<file path="src/rtl/fetch_buffer_if.sv">
// Fetch-stage bundle: PC control, instruction-memory request/response and decode handoff.
// The master modport is the fetch buffer's view; slave is the surrounding PC/memory/decode side.
interface fetch_buffer_if;
  logic [31:0] pc_i;
  logic        flush_i;
  logic        stall_o;
  logic        imem_req_valid;
  logic        imem_req_ready;
  logic [31:0] imem_req_addr;
  logic        imem_rsp_valid;
  logic [31:0] imem_rsp_data;
  logic        dec_valid;
  logic        dec_ready;
  logic [31:0] dec_instr;
  logic [31:0] dec_pc;

  modport master (
    input  pc_i, flush_i, imem_req_ready, imem_rsp_valid, imem_rsp_data, dec_ready,
    output stall_o, imem_req_valid, imem_req_addr, dec_valid, dec_instr, dec_pc
  );

  modport slave (
    output pc_i, flush_i, imem_req_ready, imem_rsp_valid, imem_rsp_data, dec_ready,
    input  stall_o, imem_req_valid, imem_req_addr, dec_valid, dec_instr, dec_pc
  );
endinterface

</file>
<file path="src/rtl/fetch_buffer.sv">
// Instruction fetch buffer: issues in-order imem reads at the PC, tags responses with their PC,
// queues {pc, instr} for decode, and discards wrong-path responses after a redirect.
module fetch_buffer #(
  parameter int unsigned DEPTH   = 4,
  parameter int unsigned MAX_OUT = 2
) (
  input logic           clk,
  input logic           rst,
  fetch_buffer_if.master bus
);

  localparam int unsigned PW = (DEPTH > 1) ? $clog2(DEPTH) : 1;
  localparam int unsigned TW = (MAX_OUT > 1) ? $clog2(MAX_OUT) : 1;
  localparam int unsigned CW = $clog2(DEPTH + 1);
  localparam int unsigned OW = $clog2(MAX_OUT + 1);

  logic [31:0]   instr_mem [DEPTH];
  logic [31:0]   pc_mem    [DEPTH];
  logic [31:0]   tag_mem   [MAX_OUT];
  logic [PW-1:0] rd_ptr, wr_ptr;
  logic [TW-1:0] tag_rd, tag_wr;
  logic [CW-1:0] fifo_count;
  logic [OW-1:0] out_cnt, drop_cnt;

  logic credit_ok, room_ok, issue, rsp_ok, push, pop;

  always_comb begin
    credit_ok          = (32'(fifo_count) + 32'(out_cnt)) < DEPTH;
    room_ok            = 32'(out_cnt) < MAX_OUT;
    bus.imem_req_valid = !rst && !bus.flush_i && credit_ok && room_ok;
    bus.imem_req_addr  = {bus.pc_i[31:2], 2'b00};
    issue              = bus.imem_req_valid && bus.imem_req_ready;
    bus.stall_o        = !rst && !bus.flush_i && !issue;
    // A response with nothing outstanding is a protocol error and is ignored.
    rsp_ok             = bus.imem_rsp_valid && (out_cnt != '0);
    push               = rsp_ok && (drop_cnt == '0) && !bus.flush_i;
    bus.dec_valid      = (fifo_count != '0) && !rst;
    pop                = bus.dec_valid && bus.dec_ready && !bus.flush_i;
    bus.dec_instr      = (fifo_count != '0) ? instr_mem[rd_ptr] : '0;
    bus.dec_pc         = (fifo_count != '0) ? pc_mem[rd_ptr]    : '0;
  end

  // Storage arrays carry no reset; validity is tracked by the counters.
  always_ff @(posedge clk) begin
    if (!rst && issue) tag_mem[tag_wr] <= bus.pc_i;
    if (!rst && push) begin
      instr_mem[wr_ptr] <= bus.imem_rsp_data;
      pc_mem[wr_ptr]    <= tag_mem[tag_rd];
    end
  end

  always_ff @(posedge clk) begin
    if (rst) begin
      rd_ptr     <= '0;
      wr_ptr     <= '0;
      tag_rd     <= '0;
      tag_wr     <= '0;
      fifo_count <= '0;
      out_cnt    <= '0;
      drop_cnt   <= '0;
    end else begin
      if (issue) tag_wr <= (tag_wr == TW'(MAX_OUT - 1)) ? '0 : tag_wr + 1'b1;
      if (rsp_ok) tag_rd <= (tag_rd == TW'(MAX_OUT - 1)) ? '0 : tag_rd + 1'b1;
      out_cnt <= out_cnt + OW'(issue) - OW'(rsp_ok);

      // Everything still in flight after a redirect is wrong-path; the flush-cycle response is dropped here too.
      if (bus.flush_i) begin
        drop_cnt   <= out_cnt - OW'(rsp_ok);
        fifo_count <= '0;
        rd_ptr     <= '0;
        wr_ptr     <= '0;
      end else begin
        if (rsp_ok && (drop_cnt != '0)) drop_cnt <= drop_cnt - 1'b1;
        if (push) wr_ptr <= wr_ptr + 1'b1;
        if (pop)  rd_ptr <= rd_ptr + 1'b1;
        fifo_count <= fifo_count + CW'(push) - CW'(pop);
      end
    end
  end

  always_ff @(posedge clk) begin
    if (!rst && bus.imem_rsp_valid) assert (out_cnt != '0);
  end

endmodule
</file>
<file path="src/flat_wrapper.sv">
// flat-port wrapper written by rule: the top's interface ports become plain ports
module fetch_buffer_flat 
#(
  parameter int unsigned DEPTH   = 4,
  parameter int unsigned MAX_OUT = 2
)
  (clk, rst, bus_pc_i, bus_flush_i, bus_imem_req_ready, bus_imem_rsp_valid, bus_imem_rsp_data, bus_dec_ready, bus_stall_o, bus_imem_req_valid, bus_imem_req_addr, bus_dec_valid, bus_dec_instr, bus_dec_pc);
  fetch_buffer_if bus_i ();
  input logic clk;
  input logic rst;
  input wire logic [$bits(bus_i.pc_i)-1:0] bus_pc_i;
  input wire logic [$bits(bus_i.flush_i)-1:0] bus_flush_i;
  input wire logic [$bits(bus_i.imem_req_ready)-1:0] bus_imem_req_ready;
  input wire logic [$bits(bus_i.imem_rsp_valid)-1:0] bus_imem_rsp_valid;
  input wire logic [$bits(bus_i.imem_rsp_data)-1:0] bus_imem_rsp_data;
  input wire logic [$bits(bus_i.dec_ready)-1:0] bus_dec_ready;
  output wire logic [$bits(bus_i.stall_o)-1:0] bus_stall_o;
  output wire logic [$bits(bus_i.imem_req_valid)-1:0] bus_imem_req_valid;
  output wire logic [$bits(bus_i.imem_req_addr)-1:0] bus_imem_req_addr;
  output wire logic [$bits(bus_i.dec_valid)-1:0] bus_dec_valid;
  output wire logic [$bits(bus_i.dec_instr)-1:0] bus_dec_instr;
  output wire logic [$bits(bus_i.dec_pc)-1:0] bus_dec_pc;
  assign bus_i.pc_i = bus_pc_i;
  assign bus_i.flush_i = bus_flush_i;
  assign bus_i.imem_req_ready = bus_imem_req_ready;
  assign bus_i.imem_rsp_valid = bus_imem_rsp_valid;
  assign bus_i.imem_rsp_data = bus_imem_rsp_data;
  assign bus_i.dec_ready = bus_dec_ready;
  assign bus_stall_o = bus_i.stall_o;
  assign bus_imem_req_valid = bus_i.imem_req_valid;
  assign bus_imem_req_addr = bus_i.imem_req_addr;
  assign bus_dec_valid = bus_i.dec_valid;
  assign bus_dec_instr = bus_i.dec_instr;
  assign bus_dec_pc = bus_i.dec_pc;
  fetch_buffer #(.DEPTH(DEPTH), .MAX_OUT(MAX_OUT)) u_core (.clk(clk), .rst(rst), .bus(bus_i));
endmodule
</file>
<file path="config.mk">
export PLATFORM = ihp-sg13g2
export DESIGN_NAME = fetch_buffer_flat
export DESIGN_NICKNAME = d
export VERILOG_FILES = /design/src/rtl/fetch_buffer_if.sv /design/src/rtl/fetch_buffer.sv /design/src/flat_wrapper.sv
export SDC_FILE = /design/constraint.sdc
export NUM_CORES = 1
export LEC_CHECK = 0
export ABC_AREA = 1
export BUFFER_PORTS_ARGS = -buffer_cell sg13g2_buf_1
export CAP_MARGIN = 20
export CORE_MARGIN = 18
export CORE_UTILIZATION = 65
export CTS_BUF_LIST = sg13g2_buf_2 sg13g2_buf_4 sg13g2_buf_8
export CTS_CLUSTER_DIAMETER = 150
export CTS_CLUSTER_SIZE = 6
export DETAILED_ROUTE_END_ITERATION = 7
export PLACE_DENSITY = 0.9
export SYNTH_ARGS = -nofsm -noshare
export SYNTH_HDL_FRONTEND = slang
export SYNTH_SLANG_ARGS = --single-unit
</file>
<file path="constraint.sdc">
create_clock -name clk -period 2.2 [get_ports clk]
set_input_delay 0.44 -clock clk [delete_from_list [all_inputs] [get_ports clk]]
set_output_delay 0.44 -clock clk [all_outputs]
set_load 0.01 [all_outputs]
</file>
== Yosys cells after proc, flatten, opt, wreduce, memory -nomap -nowiden ==
Memories as Yosys holds them, arrays and structs flattened. A register that Yosys moved wholly into a read port is not among the register bits.
Cells that the tools add are included.
Storage, ports and cells
  flip-flop bits (word level): 13
  latch bits: 0
  memories kept: 3
  bits in writable memories: 320
  output and inout port bits: 99
  bits of input ports: 70
  word-level logic and storage cells: 62
  memory bits (read-only): 0
Memory list
  u_core.instr_mem: words 4, width 32, read ports 1, clocked after memory_dff 1, wr ports 1, RTL line fetch_buffer.sv:17  | logic [31:0] instr_mem [DEPTH];
  u_core.pc_mem: words 4, width 32, read ports 1, clocked after memory_dff 1, wr ports 1, RTL line fetch_buffer.sv:18  | logic [31:0] pc_mem [DEPTH];
  u_core.tag_mem: words 2, width 32, read ports 1, clocked after memory_dff 1, wr ports 1, RTL line fetch_buffer.sv:19  | logic [31:0] tag_mem [MAX_OUT];
Cells by class
  add/subtract/negate cells: 11
  bitwise gates (word level): 0
  order comparisons: 2
  multipliers: 0
  shift operators: 0
  reduce and logical (&&, ||, !) cells: 23
  eq/ne operators: 0
  divide/modulo/power cells: 0
  mux-type cells: 16
Operators with widths (number)
  32-bit two-way mux: 2
  32-bit by 3-bit < comparator with 1-bit output (second input constant): 1
  1-bit logical AND: 14
  2-bit two-way mux: 6
  1-bit two-way mux: 8
  2-bit nonzero test: 3
  2-bit by 1-bit adder with 2-bit output (second input constant): 2
  3-bit by 2-bit adder with 4-bit output: 1
  2-bit by 1-bit subtractor with 2-bit output: 2
  3-bit by 1-bit adder with 3-bit output: 1
  1-bit logical NOT: 3
  3-bit nonzero test: 1
  3-bit by 1-bit subtractor with 3-bit output: 1
  1-bit adder (second input constant): 2
  2-bit by 1-bit adder with 2-bit output: 1
  2-bit logical NOT: 1
  2-bit < comparator (second input constant): 1
  2-bit OR reduction: 1
  2-bit by 1-bit subtractor with 2-bit output (second input constant): 1

== Depth between registers and ports, before layout ==
Gate-level depths: netlist (run 1).
  depth in word-level cells: 8
  mapped depth: 11
  depth with buffers taken out: 8

== Worst setup path before layout (run 1) ==
No wires, ideal clock.
  kind: input to output
  start point: input port rst
  end point: output port bus_stall_o
  data required time: 1.760 ns
  path buffers: 1
  arrival: 1.031 ns
  path slack: 0.729 ns
  stages on the path: 7
  path through: buf_8 -> inv_8 -> nand2_2 -> nor4_2 -> nand2_2 -> inv_4 -> nor2_1
On the way
  word-level cells in the longest chain between the ends: 7
RTL lines
  from (decl): RTL line flat_wrapper.sv:10  | input logic rst;
  1-bit logical NOT: RTL line fetch_buffer.sv:30  | bus.imem_req_valid = !rst && !bus.flush_i && credit_ok && room_ok;
  1-bit logical AND (3 in a row): RTL line fetch_buffer.sv:30
  named net bus_imem_req_valid: RTL line flat_wrapper.sv:18  | output wire logic [$bits(bus_i.imem_req_valid)-1:0] bus_imem_req_valid;
  1-bit logical AND: RTL line fetch_buffer.sv:32  | issue = bus.imem_req_valid && bus.imem_req_ready;
  1-bit logical NOT: RTL line fetch_buffer.sv:33  | bus.stall_o = !rst && !bus.flush_i && !issue;
  1-bit logical AND: RTL line fetch_buffer.sv:33
  to (decl): RTL line flat_wrapper.sv:17  | output wire logic [$bits(bus_i.stall_o)-1:0] bus_stall_o;
The timed path passes the listed nets, and every way through them passes these cells.

==> results.py, run 1 <==
metrics = {
    "cts": {
        "htreeDepth": 3,
        "hold_buffers": 0,
        "cts_buffers": 65,
        "cts_tree": "built",
        "clockBufferDepth": 3,
        "cts.clk_slew.worst_paths_ns": 0.03,
        "cts_sinks": 336,
        "insertion_delay_ns": 0.30,
        "root_buffer": "buf_8",
    },
    "timing": {
        "grt_setup_unrepaired": "no",
        "fin_skew_ns": 0.008982,
        "fmax_mhz": 492.4,
        "worst_pin_slew_ns": 0.4199,
        "drv_fanout": 0,
        "period_needed_ns": 2.031,
        "setup_tns_ns": 0,
        "hold_viol": 0,
        "slew_headroom": 0.8325,
        "fin_crit_sh": 0.9230,
        "timing.final.ws_setup_ns": 0.1693,
        "slew_viol_final": 0,
        "fin_hold_ws_ns": 0.2858,
        "finalSetupViolCount": 0,
    },
    "global_routing": {
        "grt_start_max_net_pins": 9,
        "grt_pass1_wl_microns": 88190,
        "grt_overflow": 0,
        "grtUsageTotal": 0.1170,
        "antenna_found_initial": 0,
        "grt_pass1_vias": 13690,
    },
    "yosys": {
        "synth_warnings": 1,
        "synthMuxAreaShare": 0,
        "synth_simple_gate_area_share": 0.1334,
        "synthCells": 1808,
        "syn_area_sq_um": 29660,
        "synth-compound-area-share": 0.1954,
        "ys.flop_type": "dfrbpq_1",
        "synth.area.top_cells": "dfrbpq_1 (55%), o21ai_1 (13%), nand2_1 (7.3%), a21oi_1 (5.5%), inv_1 (3.3%)",
        "synth_area_leader_cell": "dfrbpq_1",
        "synth-xor-area-share": 0.0009788,
        "synth.top_cell.area_share": 0.5550,
        "synth_comb_area_leader": "compound AO/OA/AOI/OAI gates",
        "ys_ff_latch": 336,
        "syn_avg_cell_area_sq_um": 16.40,
        "seq_area_frac_synth": 0.5550,
        "ys_types": 30,
    },
    "die": {
        "start_util": 0.6574,
        "dieArea_sq_um": 62300,
        "tapCellCount": 0,
        "die_y_microns": 249.6,
        "die_w_microns": 249.6,
        "row_count": 56,
        "io_pins": 169,
        "core_area_sq_um": 45110,
    },
    "drt": {
        "drc": 0,
        "metal3_length_microns": 23670,
        "avgViaCountPerCell": 5.621,
        "wl_metal4_microns": 2393,
        "vias": 13600,
        "routedWlPerCell_microns": 23.13,
        "routed_wl_microns": 55970,
        "ant_nets": 0,
        "firstDrtPassIters": 5,
        "drt_iter0_drc": 938,
        "metal2_length_microns": 29900,
    },
    "finish": {
        "finalNonFillerCells": 2420,
        "antennaDiodeCount": 0,
        "design_area_sq_um": 34110,
        "nFillCells": 1898,
        "nNetsFinal": 2492,
        "layout-drive-gt1-share": 0.05537,
        "multiInputGateArea_sq_um": 9780,
        "seqCellArea_sq_um": 16460,
        "post-route-util": 0.7560,
        "syn_to_final_growth_pct": 14.99,
        "final_common_cell": "o21ai_1",
        "layout_common_cells": "o21ai_1 (425), buf_1 (338), dfrbpq_1 (336), tiehi (336), nand2_1 (300)",
    },
    "pwr": {
        "leakage_nw": 886.0,
        "power_density_nw_per_um2": 397.5,
        "p_int_mw": 11.33,
        "swShare": 0.1646,
        "combPwrFrac": 0.059,
        "pwr-share-seq": 0.667,
        "p_clk_frac": 0.274,
        "peakVddDrop_v": 0.005950,
        "p_switching_mw": 2.232,
        "power_mw": 13.56,
    },
    "setup_path": {
        "worstSetupStartpointType": "flip-flop",
        "cp.arrival_ns": 1.59,
        "crit_required_ns": 1.76,
        "setup.worst_path.end_class": "output pin",
        "worstSetupPathType": "flip-flop to output pin",
        "path_max_fanout": 8,
    },
    "placement": {
        "dp_hpwl_microns": 43310,
        "placed_cells": 2355,
        "port-buffer-count": 166,
        "postPlaceCellArea_sq_um": 32570,
        "gp_congestion": 0.5275,
        "pre_cts_slack_ns": 0.2082,
    },
    "run": {
        "cap_violations": 0,
    },
    "run_status": {
        "status": "complete, no violations",
    },
    "hold_path": {
        "min_path_type": "flip-flop to flip-flop",
    },
}
## area by class of cell
type | count | share of cell area
tie cells | 338 | 0.07193
repair buffers | 371 | 0.08390
flip-flops and latches | 336 | 0.4826
clock buffers | 65 | 0.04495
inverters | 182 | 0.02985
multi-input cells | 1128 | 0.2867
## sequential cells by signal, indices dropped and copies added, names as in the netlist, named ones only
| signal | flops |
|---|---|
| u_core.rd_ptr | 2 |
| u_core.instr_mem | 128 |
| u_core.drop_cnt | 2 |
| u_core.tag_mem | 64 |
| u_core.pc_mem | 128 |
| u_core.out_cnt | 2 |
| u_core.fifo_count | 3 |
| u_core.tag_rd | 1 |
| u_core.wr_ptr | 2 |
| u_core.tag_wr | 1 |
## per-layer routing
layer,GRT usage,share of wire,vias up
Metal1,-,-,7063
Metal3,0.1778,0.42,430
Metal5,0,0.000089,-
Metal2,0.3001,0.53,6107
Metal4,0.003290,0.043,2
## cell families (layout without fill, tap and decap cells)
logic type                count (synthesis)  count (layout)
xor gates and xnor gates                  2               2
other                                     2             338
buffers and inverters                   342             618
and+or+nand+nor                         500             500
AOI/OAI and AO/OA                       626             626
DFF                                     336             336
## power groups by stage
stage	sequential, mW	clock, mW	combinational, mW
6_report	9.04	3.72	0.794
5_1_grt	9.07	3.96	0.897
4_1_cts	9.04	3.73	0.774
3_5_place_dp	9.11	0	0.764
3_3_place_gp	9.09	0	0.716
2_1_floorplan	9.06	0	0.578
## cell usage after synthesis, types with 2 or more instances
master,n
buf_4,19
buf_8,28
nor2_2,2
nor2_1,41
nand2b_1,99
inv_1,178
nand2_1,300
dfrbpq_1,336
inv_4,2
nand3_1,38
nor2b_1,4
a21oi_2,21
a21oi_1,179
buf_2,12
buf_16,16
nand2_2,6
o21ai_1,425
buf_1,85
nor3_1,6
## worst paths after layout
kind                                          start                                end  slack (ns)  depth (start not counted)
hold / removal    u_core.instr_mem[1][28]$_DFFE_PP_  u_core.instr_mem[1][28]$_DFFE_PP_        0.29                          2
setup reg to reg       u_core.out_cnt[1]$_SDFF_PP0_  u_core.instr_mem[3][20]$_DFFE_PP_        0.47                          8
setup / recovery                          flip-flop                  bus_dec_instr[29]        0.17                          8
hold reg to reg   u_core.instr_mem[1][28]$_DFFE_PP_  u_core.instr_mem[1][28]$_DFFE_PP_        0.29                          2
## critical path, stage by stage (launching register included)
cell and delay (ns):
dfrbpq_1 0.26, inv_1 0.21, buf_2 0.15, buf_1 0.13
buf_2 0.14, a21oi_1 0.12, o21ai_1 0.07, a21oi_1 0.09
buf_1 0.12
## timing repair
action | CTS | global route
endpoints found under the setup margin | 0 | 15
resized for setup | 0 | 2
setup buffers | 0 | 0
Power figures use the tool's default switching activity.
==> run 2: changes to the inputs <==
BUFFER_PORTS_ARGS = -buffer_cell sg13g2_buf_4   (was -buffer_cell sg13g2_buf_1)
CORE_UTILIZATION = 40   (was 65)
PLACE_DENSITY = default   (was 0.9)
==> results.py, run 2 (same netlist as run 1, synthesis figures left out) <==
metrics = {
    "cts": {
        "clockBufferDepth": 3,
        "cts_sinks": 336,
        "postCtsSetupBuffers": 0,
        "cts_tree": "built",
        "root_buffer": "buf_8",
        "hold_buffers": 0,
        "cts.clk_slew.worst_paths_ns": 0.03,
        "insertion_delay_ns": 0.31,
        "htreeDepth": 3,
        "cts_buffers": 65,
    },
    "finish": {
        "syn_to_final_growth_pct": 19.04,
        "nFillCells": 4283,
        "finalNonFillerCells": 2425,
        "largestRegisters": "u_core.instr_mem x128, u_core.pc_mem x128, u_core.tag_mem x64",
        "layout_common_cells": "o21ai_1 (425), dfrbpq_1 (336), tiehi (336), nand2_1 (300), a21oi_1 (179)",
        "layout-drive-gt1-share": 0.1262,
        "nNetsFinal": 2497,
        "antennaDiodeCount": 0,
        "final_common_cell": "o21ai_1",
        "multiInputGateArea_sq_um": 9780,
        "design_area_sq_um": 35310,
        "seqCellArea_sq_um": 16460,
    },
    "placement": {
        "placed_cells": 2360,
        "port-buffer-count": 166,
        "gp_congestion": 0.5181,
        "postPlaceCellArea_sq_um": 33760,
        "dp_hpwl_microns": 42800,
        "pre_cts_slack_ns": 0.3387,
    },
    "timing": {
        "fin_crit_sh": 0.9140,
        "fin_hold_ws_ns": 0.2840,
        "slew_headroom": 0.8356,
        "drv_fanout": 0,
        "period_needed_ns": 2.011,
        "fin_skew_ns": 0.01258,
        "finalSetupViolCount": 0,
        "fmax_mhz": 497.3,
        "grt_setup_unrepaired": "no",
        "worst_pin_slew_ns": 0.4121,
        "hold_viol": 0,
        "setup_tns_ns": 0,
        "timing.final.ws_setup_ns": 0.1893,
        "slew_viol_final": 0,
    },
    "setup_path": {
        "worstSetupStartpointType": "flip-flop",
        "path_max_fanout": 8,
        "worstSetupPathType": "flip-flop to output pin",
        "r2r_slack_ns": 0.60,
        "setup.worst_path.end_class": "output pin",
        "cp.arrival_ns": 1.57,
        "crit_required_ns": 1.76,
        "endpoint": "bus_dec_instr[26]",
        "r2r_cells": 9,
        "reg2reg_to": "u_core.pc_mem[0][29]$_DFFE_PP_",
        "reg2reg_from": "u_core.out_cnt[1]$_SDFF_PP0_",
        "startpoint": "u_core.fifo_count[1]$_SDFF_PP0_",
    },
    "hold_path": {
        "min_path_type": "flip-flop to flip-flop",
        "min_from": "u_core.tag_mem[0][5]$_DFFE_PP_",
    },
    "die": {
        "dieArea_sq_um": 95050,
        "die_y_microns": 308.3,
        "io_pins": 169,
        "start_util": 0.4068,
        "die_w_microns": 308.3,
        "core_area_sq_um": 72910,
        "tapCellCount": 0,
        "row_count": 71,
    },
    "run_status": {
        "status": "complete, no violations",
    },
    "drt": {
        "drc": 0,
        "drt_iter0_drc": 536,
        "vias": 12980,
        "avgViaCountPerCell": 5.354,
        "firstDrtPassIters": 5,
        "routedWlPerCell_microns": 22.62,
        "routed_wl_microns": 54860,
        "ant_nets": 0,
    },
    "pwr": {
        "power_density_nw_per_um2": 385.4,
        "peakVddDrop_v": 0.009211,
        "leakage_nw": 2525,
    },
    "global_routing": {
        "grt_pass1_wl_microns": 85180,
        "grt_start_max_net_pins": 9,
        "grt_overflow": 0,
        "antenna_found_initial": 0,
        "grtUsageTotal": 0.07455,
        "grt_pass1_vias": 13400,
    },
    "run": {
        "cap_violations": 0,
    },
}
run 2: power by group:
part / internal (mW) / switching (mW) / total (mW)
Clock: 2.17 / 1.59 / 3.76
Sequential: 8.88 / 0.148 / 9.03
Combinational: 0.337 / 0.485 / 0.823
Total: 11.4 / 2.22 / 13.6
run 2: area by class of cell:
class	count	area share
Clock buffer	65	0.04342
Inverter	182	0.02888
Multi-Input combinational cell	1128	0.2770
Sequential cell	336	0.4662
Tie cell	338	0.06948
Timing Repair Buffer	376	0.1150
run 2: layer usage:
layer | wire, microns | GRT usage | up-vias
Metal4 | 681 | 0 | 0
Metal1 | - | - | 7055
Metal2 | 28600 | 0.1749 | 5789
Metal5 | 0 | 0 | -
Metal3 | 25580 | 0.1275 | 139
run 2: critical path, cell delays in order (launching register included):
cell and delay [ns]:
dfrbpq_1 0.20, inv_1 0.09, nand3_1 0.12, inv_1 0.22, buf_2 0.19, buf_2 0.16, buf_2 0.14, a21oi_1 0.05
buf_4 0.09
run 2: stage by stage:
stage	power (mW)	utilization
after floorplan	9.634	-
after global placement	9.893	0.4630
after CTS	13.68	0.4841
after global routing	14.05	0.4842
after detailed placement	9.925	0.4630
final	13.61	0.4842
run 2: what timing repair did:
item                                   4_1_cts  5_1_grt
setup endpoints to repair                    0       34
endpoints found under the hold margin        0        0
gates resized for setup                      0        6
run 2: how the worst min path moves through the flow:
stage | to | depth (start not counted) | slack, ns
detailed placement | u_core.tag_mem[0][30]$_DFFE_PP_ | 2 | 0.28
finish | u_core.tag_mem[0][5]$_DFFE_PP_ | 2 | 0.28
global route | u_core.tag_mem[1][25]$_DFFE_PP_ | 3 | 0.27
floorplan | flip-flop | 1 | 0.26
CTS | u_core.tag_mem[1][26]$_DFFE_PP_ | 3 | 0.28
global placement | u_core.instr_mem[1][9]$_DFFE_PP_ | 2 | 0.27
==> run 3: changes to the inputs <==
clock period = 2.31 ns   (was 2.2 ns; I/O delays follow)
==> results.py, run 3 (same netlist as run 1, synthesis figures left out) <==
metrics = {
    "drt": {
        "avgViaCountPerCell": 5.374,
        "routedWlPerCell_microns": 23.03,
        "drc": 0,
        "metal2_length_microns": 28730,
        "routed_wl_microns": 55770,
        "drt_iter0_drc": 567,
        "ant_nets": 0,
        "metal3_length_microns": 25970,
        "vias": 13020,
        "firstDrtPassIters": 5,
        "wl_metal4_microns": 1057,
    },
    "setup_path": {
        "worstSetupPathType": "flip-flop to output pin",
        "path_buf_inv": 5,
        "worstSetupStartpointType": "flip-flop",
        "cp_slowest_cell": "dfrbpq_1",
        "critPathMaxStageDelay_ns": 0.26,
        "setup.worst_path.end_class": "output pin",
        "path_cells": "inv_1, buf_2, buf_1, buf_1, a21oi_1, o21ai_1, a21oi_1, buf_4",
        "reg2reg_from": "u_core.out_cnt[1]$_SDFF_PP0_",
        "path_max_fanout": 8,
        "crit_required_ns": 1.85,
        "crit_family": "buffers and inverters",
        "cp.arrival_ns": 1.60,
    },
    "cts": {
        "cts_tree": "built",
        "root_buffer": "buf_8",
        "insertion_delay_ns": 0.31,
        "htreeDepth": 3,
        "cts_buffers": 65,
        "cts_sinks": 336,
        "cts.clk_slew.worst_paths_ns": 0.03,
        "hold_buffers": 0,
        "clockBufferDepth": 3,
    },
    "finish": {
        "finalNonFillerCells": 2422,
        "nNetsFinal": 2494,
        "layout-drive-gt1-share": 0.1177,
        "antennaDiodeCount": 0,
        "final_common_cell": "o21ai_1",
        "layout_common_cells": "o21ai_1 (425), dfrbpq_1 (336), tiehi (336), nand2_1 (300), buf_1 (189)",
        "syn_to_final_growth_pct": 18.74,
        "nFillCells": 4328,
        "largestRegisters": "u_core.instr_mem x128, u_core.pc_mem x128, u_core.tag_mem x64",
    },
    "die": {
        "die_y_microns": 308.3,
        "io_pins": 169,
        "die_w_microns": 308.3,
        "core_area_sq_um": 72910,
        "row_count": 71,
        "start_util": 0.4068,
        "dieArea_sq_um": 95050,
        "tapCellCount": 0,
    },
    "timing": {
        "drv_fanout": 0,
        "slew_headroom": 0.8380,
        "fin_hold_ws_ns": 0.2844,
        "fin_skew_ns": 0.01014,
        "fmax_mhz": 484.4,
        "worst_pin_slew_ns": 0.4062,
        "finalSetupViolCount": 0,
        "slew_viol_final": 0,
        "hold_viol": 0,
        "fin_crit_sh": 0.8936,
        "grt_setup_unrepaired": "no",
        "period_needed_ns": 2.064,
        "setup_tns_ns": 0,
    },
    "global_routing": {
        "grt_start_max_net_pins": 9,
        "grt_pass1_wl_microns": 87210,
        "grtUsageTotal": 0.07619,
        "grt_pass1_vias": 13690,
        "antenna_found_initial": 0,
        "grt_overflow": 0,
    },
    "placement": {
        "dp_hpwl_microns": 43230,
        "port-buffer-count": 166,
        "placed_cells": 2357,
        "gp_congestion": 0.5131,
    },
    "run": {
        "cap_violations": 0,
    },
    "pwr": {
        "leakage_nw": 2524,
        "peakVddDrop_v": 0.01175,
        "power_density_nw_per_um2": 368.6,
    },
    "run_status": {
        "status": "complete, no violations",
    },
    "hold_path": {
        "min_path_type": "flip-flop to flip-flop",
        "min_from": "u_core.tag_mem[0][17]$_DFFE_PP_",
    },
}
-- run 3: cell count changes in the layout (fill, tap and decap cells not counted), sizes merged --
| cell | delta |
|---|---|
| buf | -3 |
-- run 3: where the power goes --
part | total (mW) | switching (mW) | internal [mW]
clock | 3.60 | 1.54 | 2.06
combinational | 0.780 | 0.460 | 0.320
sequential | 8.60 | 0.141 | 8.46
total | 13.0 | 2.14 | 10.8
-- run 3: path summary, 6_finish.rpt --
path,to,slack (ns),cells after the start
setup reg to reg,u_core.pc_mem[1][7]$_DFFE_PP_,0.66,9
setup / recovery,bus_dec_instr[6],0.25,8
hold reg to reg,u_core.tag_mem[0][17]$_DFFE_PP_,0.28,2
hold / removal,u_core.tag_mem[0][17]$_DFFE_PP_,0.28,2
-- run 3: stage by stage --
| stage | instance area [sq um] | total power [mW] | worst slack (ns) | util |
|---|---|---|---|---|
| global placement | 33670 | 9.414 | 0.4787 | 0.4618 |
| finish | 35220 | 12.98 | 0.2457 | 0.4830 |
| floorplan | 32100 | 9.175 | 0.7945 | - |
| global route | 35220 | 13.41 | 0.03850 | 0.4830 |
| CTS | 35210 | 13.04 | 0.1502 | 0.4830 |
| detailed placement | 33680 | 9.445 | 0.4278 | 0.4619 |
-- run 3: final cells by class --
class | instances | area (sq um) | share of cell area
inverters | 182 | 1018 | 0.02890
repair buffers | 373 | 3972 | 0.1128
tie cells | 338 | 2453 | 0.06966
flip-flops and latches | 336 | 16460 | 0.4674
multi-input cells | 1128 | 9780 | 0.2777
clock buffers | 65 | 1533 | 0.04354
-- run 3: worst min-delay path, cell delays in order (launching register included) --
cell	delay, ns
dfrbpq_1	0.17
nand2_1	0.04
o21ai_1	0.04
-- run 3: routing by layer --
metal,up-vias,global-route usage,share of wire
Metal5,-,0,0.00039
Metal4,3,0,0.019
Metal3,169,0.1304,0.47
Metal2,5788,0.1786,0.52
Metal1,7056,-,-
-- run 3: what timing repair did --
item | 4_1_cts | 5_1_grt
setup endpoints to repair | 0 | 3
setup buffers | 0 | 0
gates resized for setup | 0 | 1
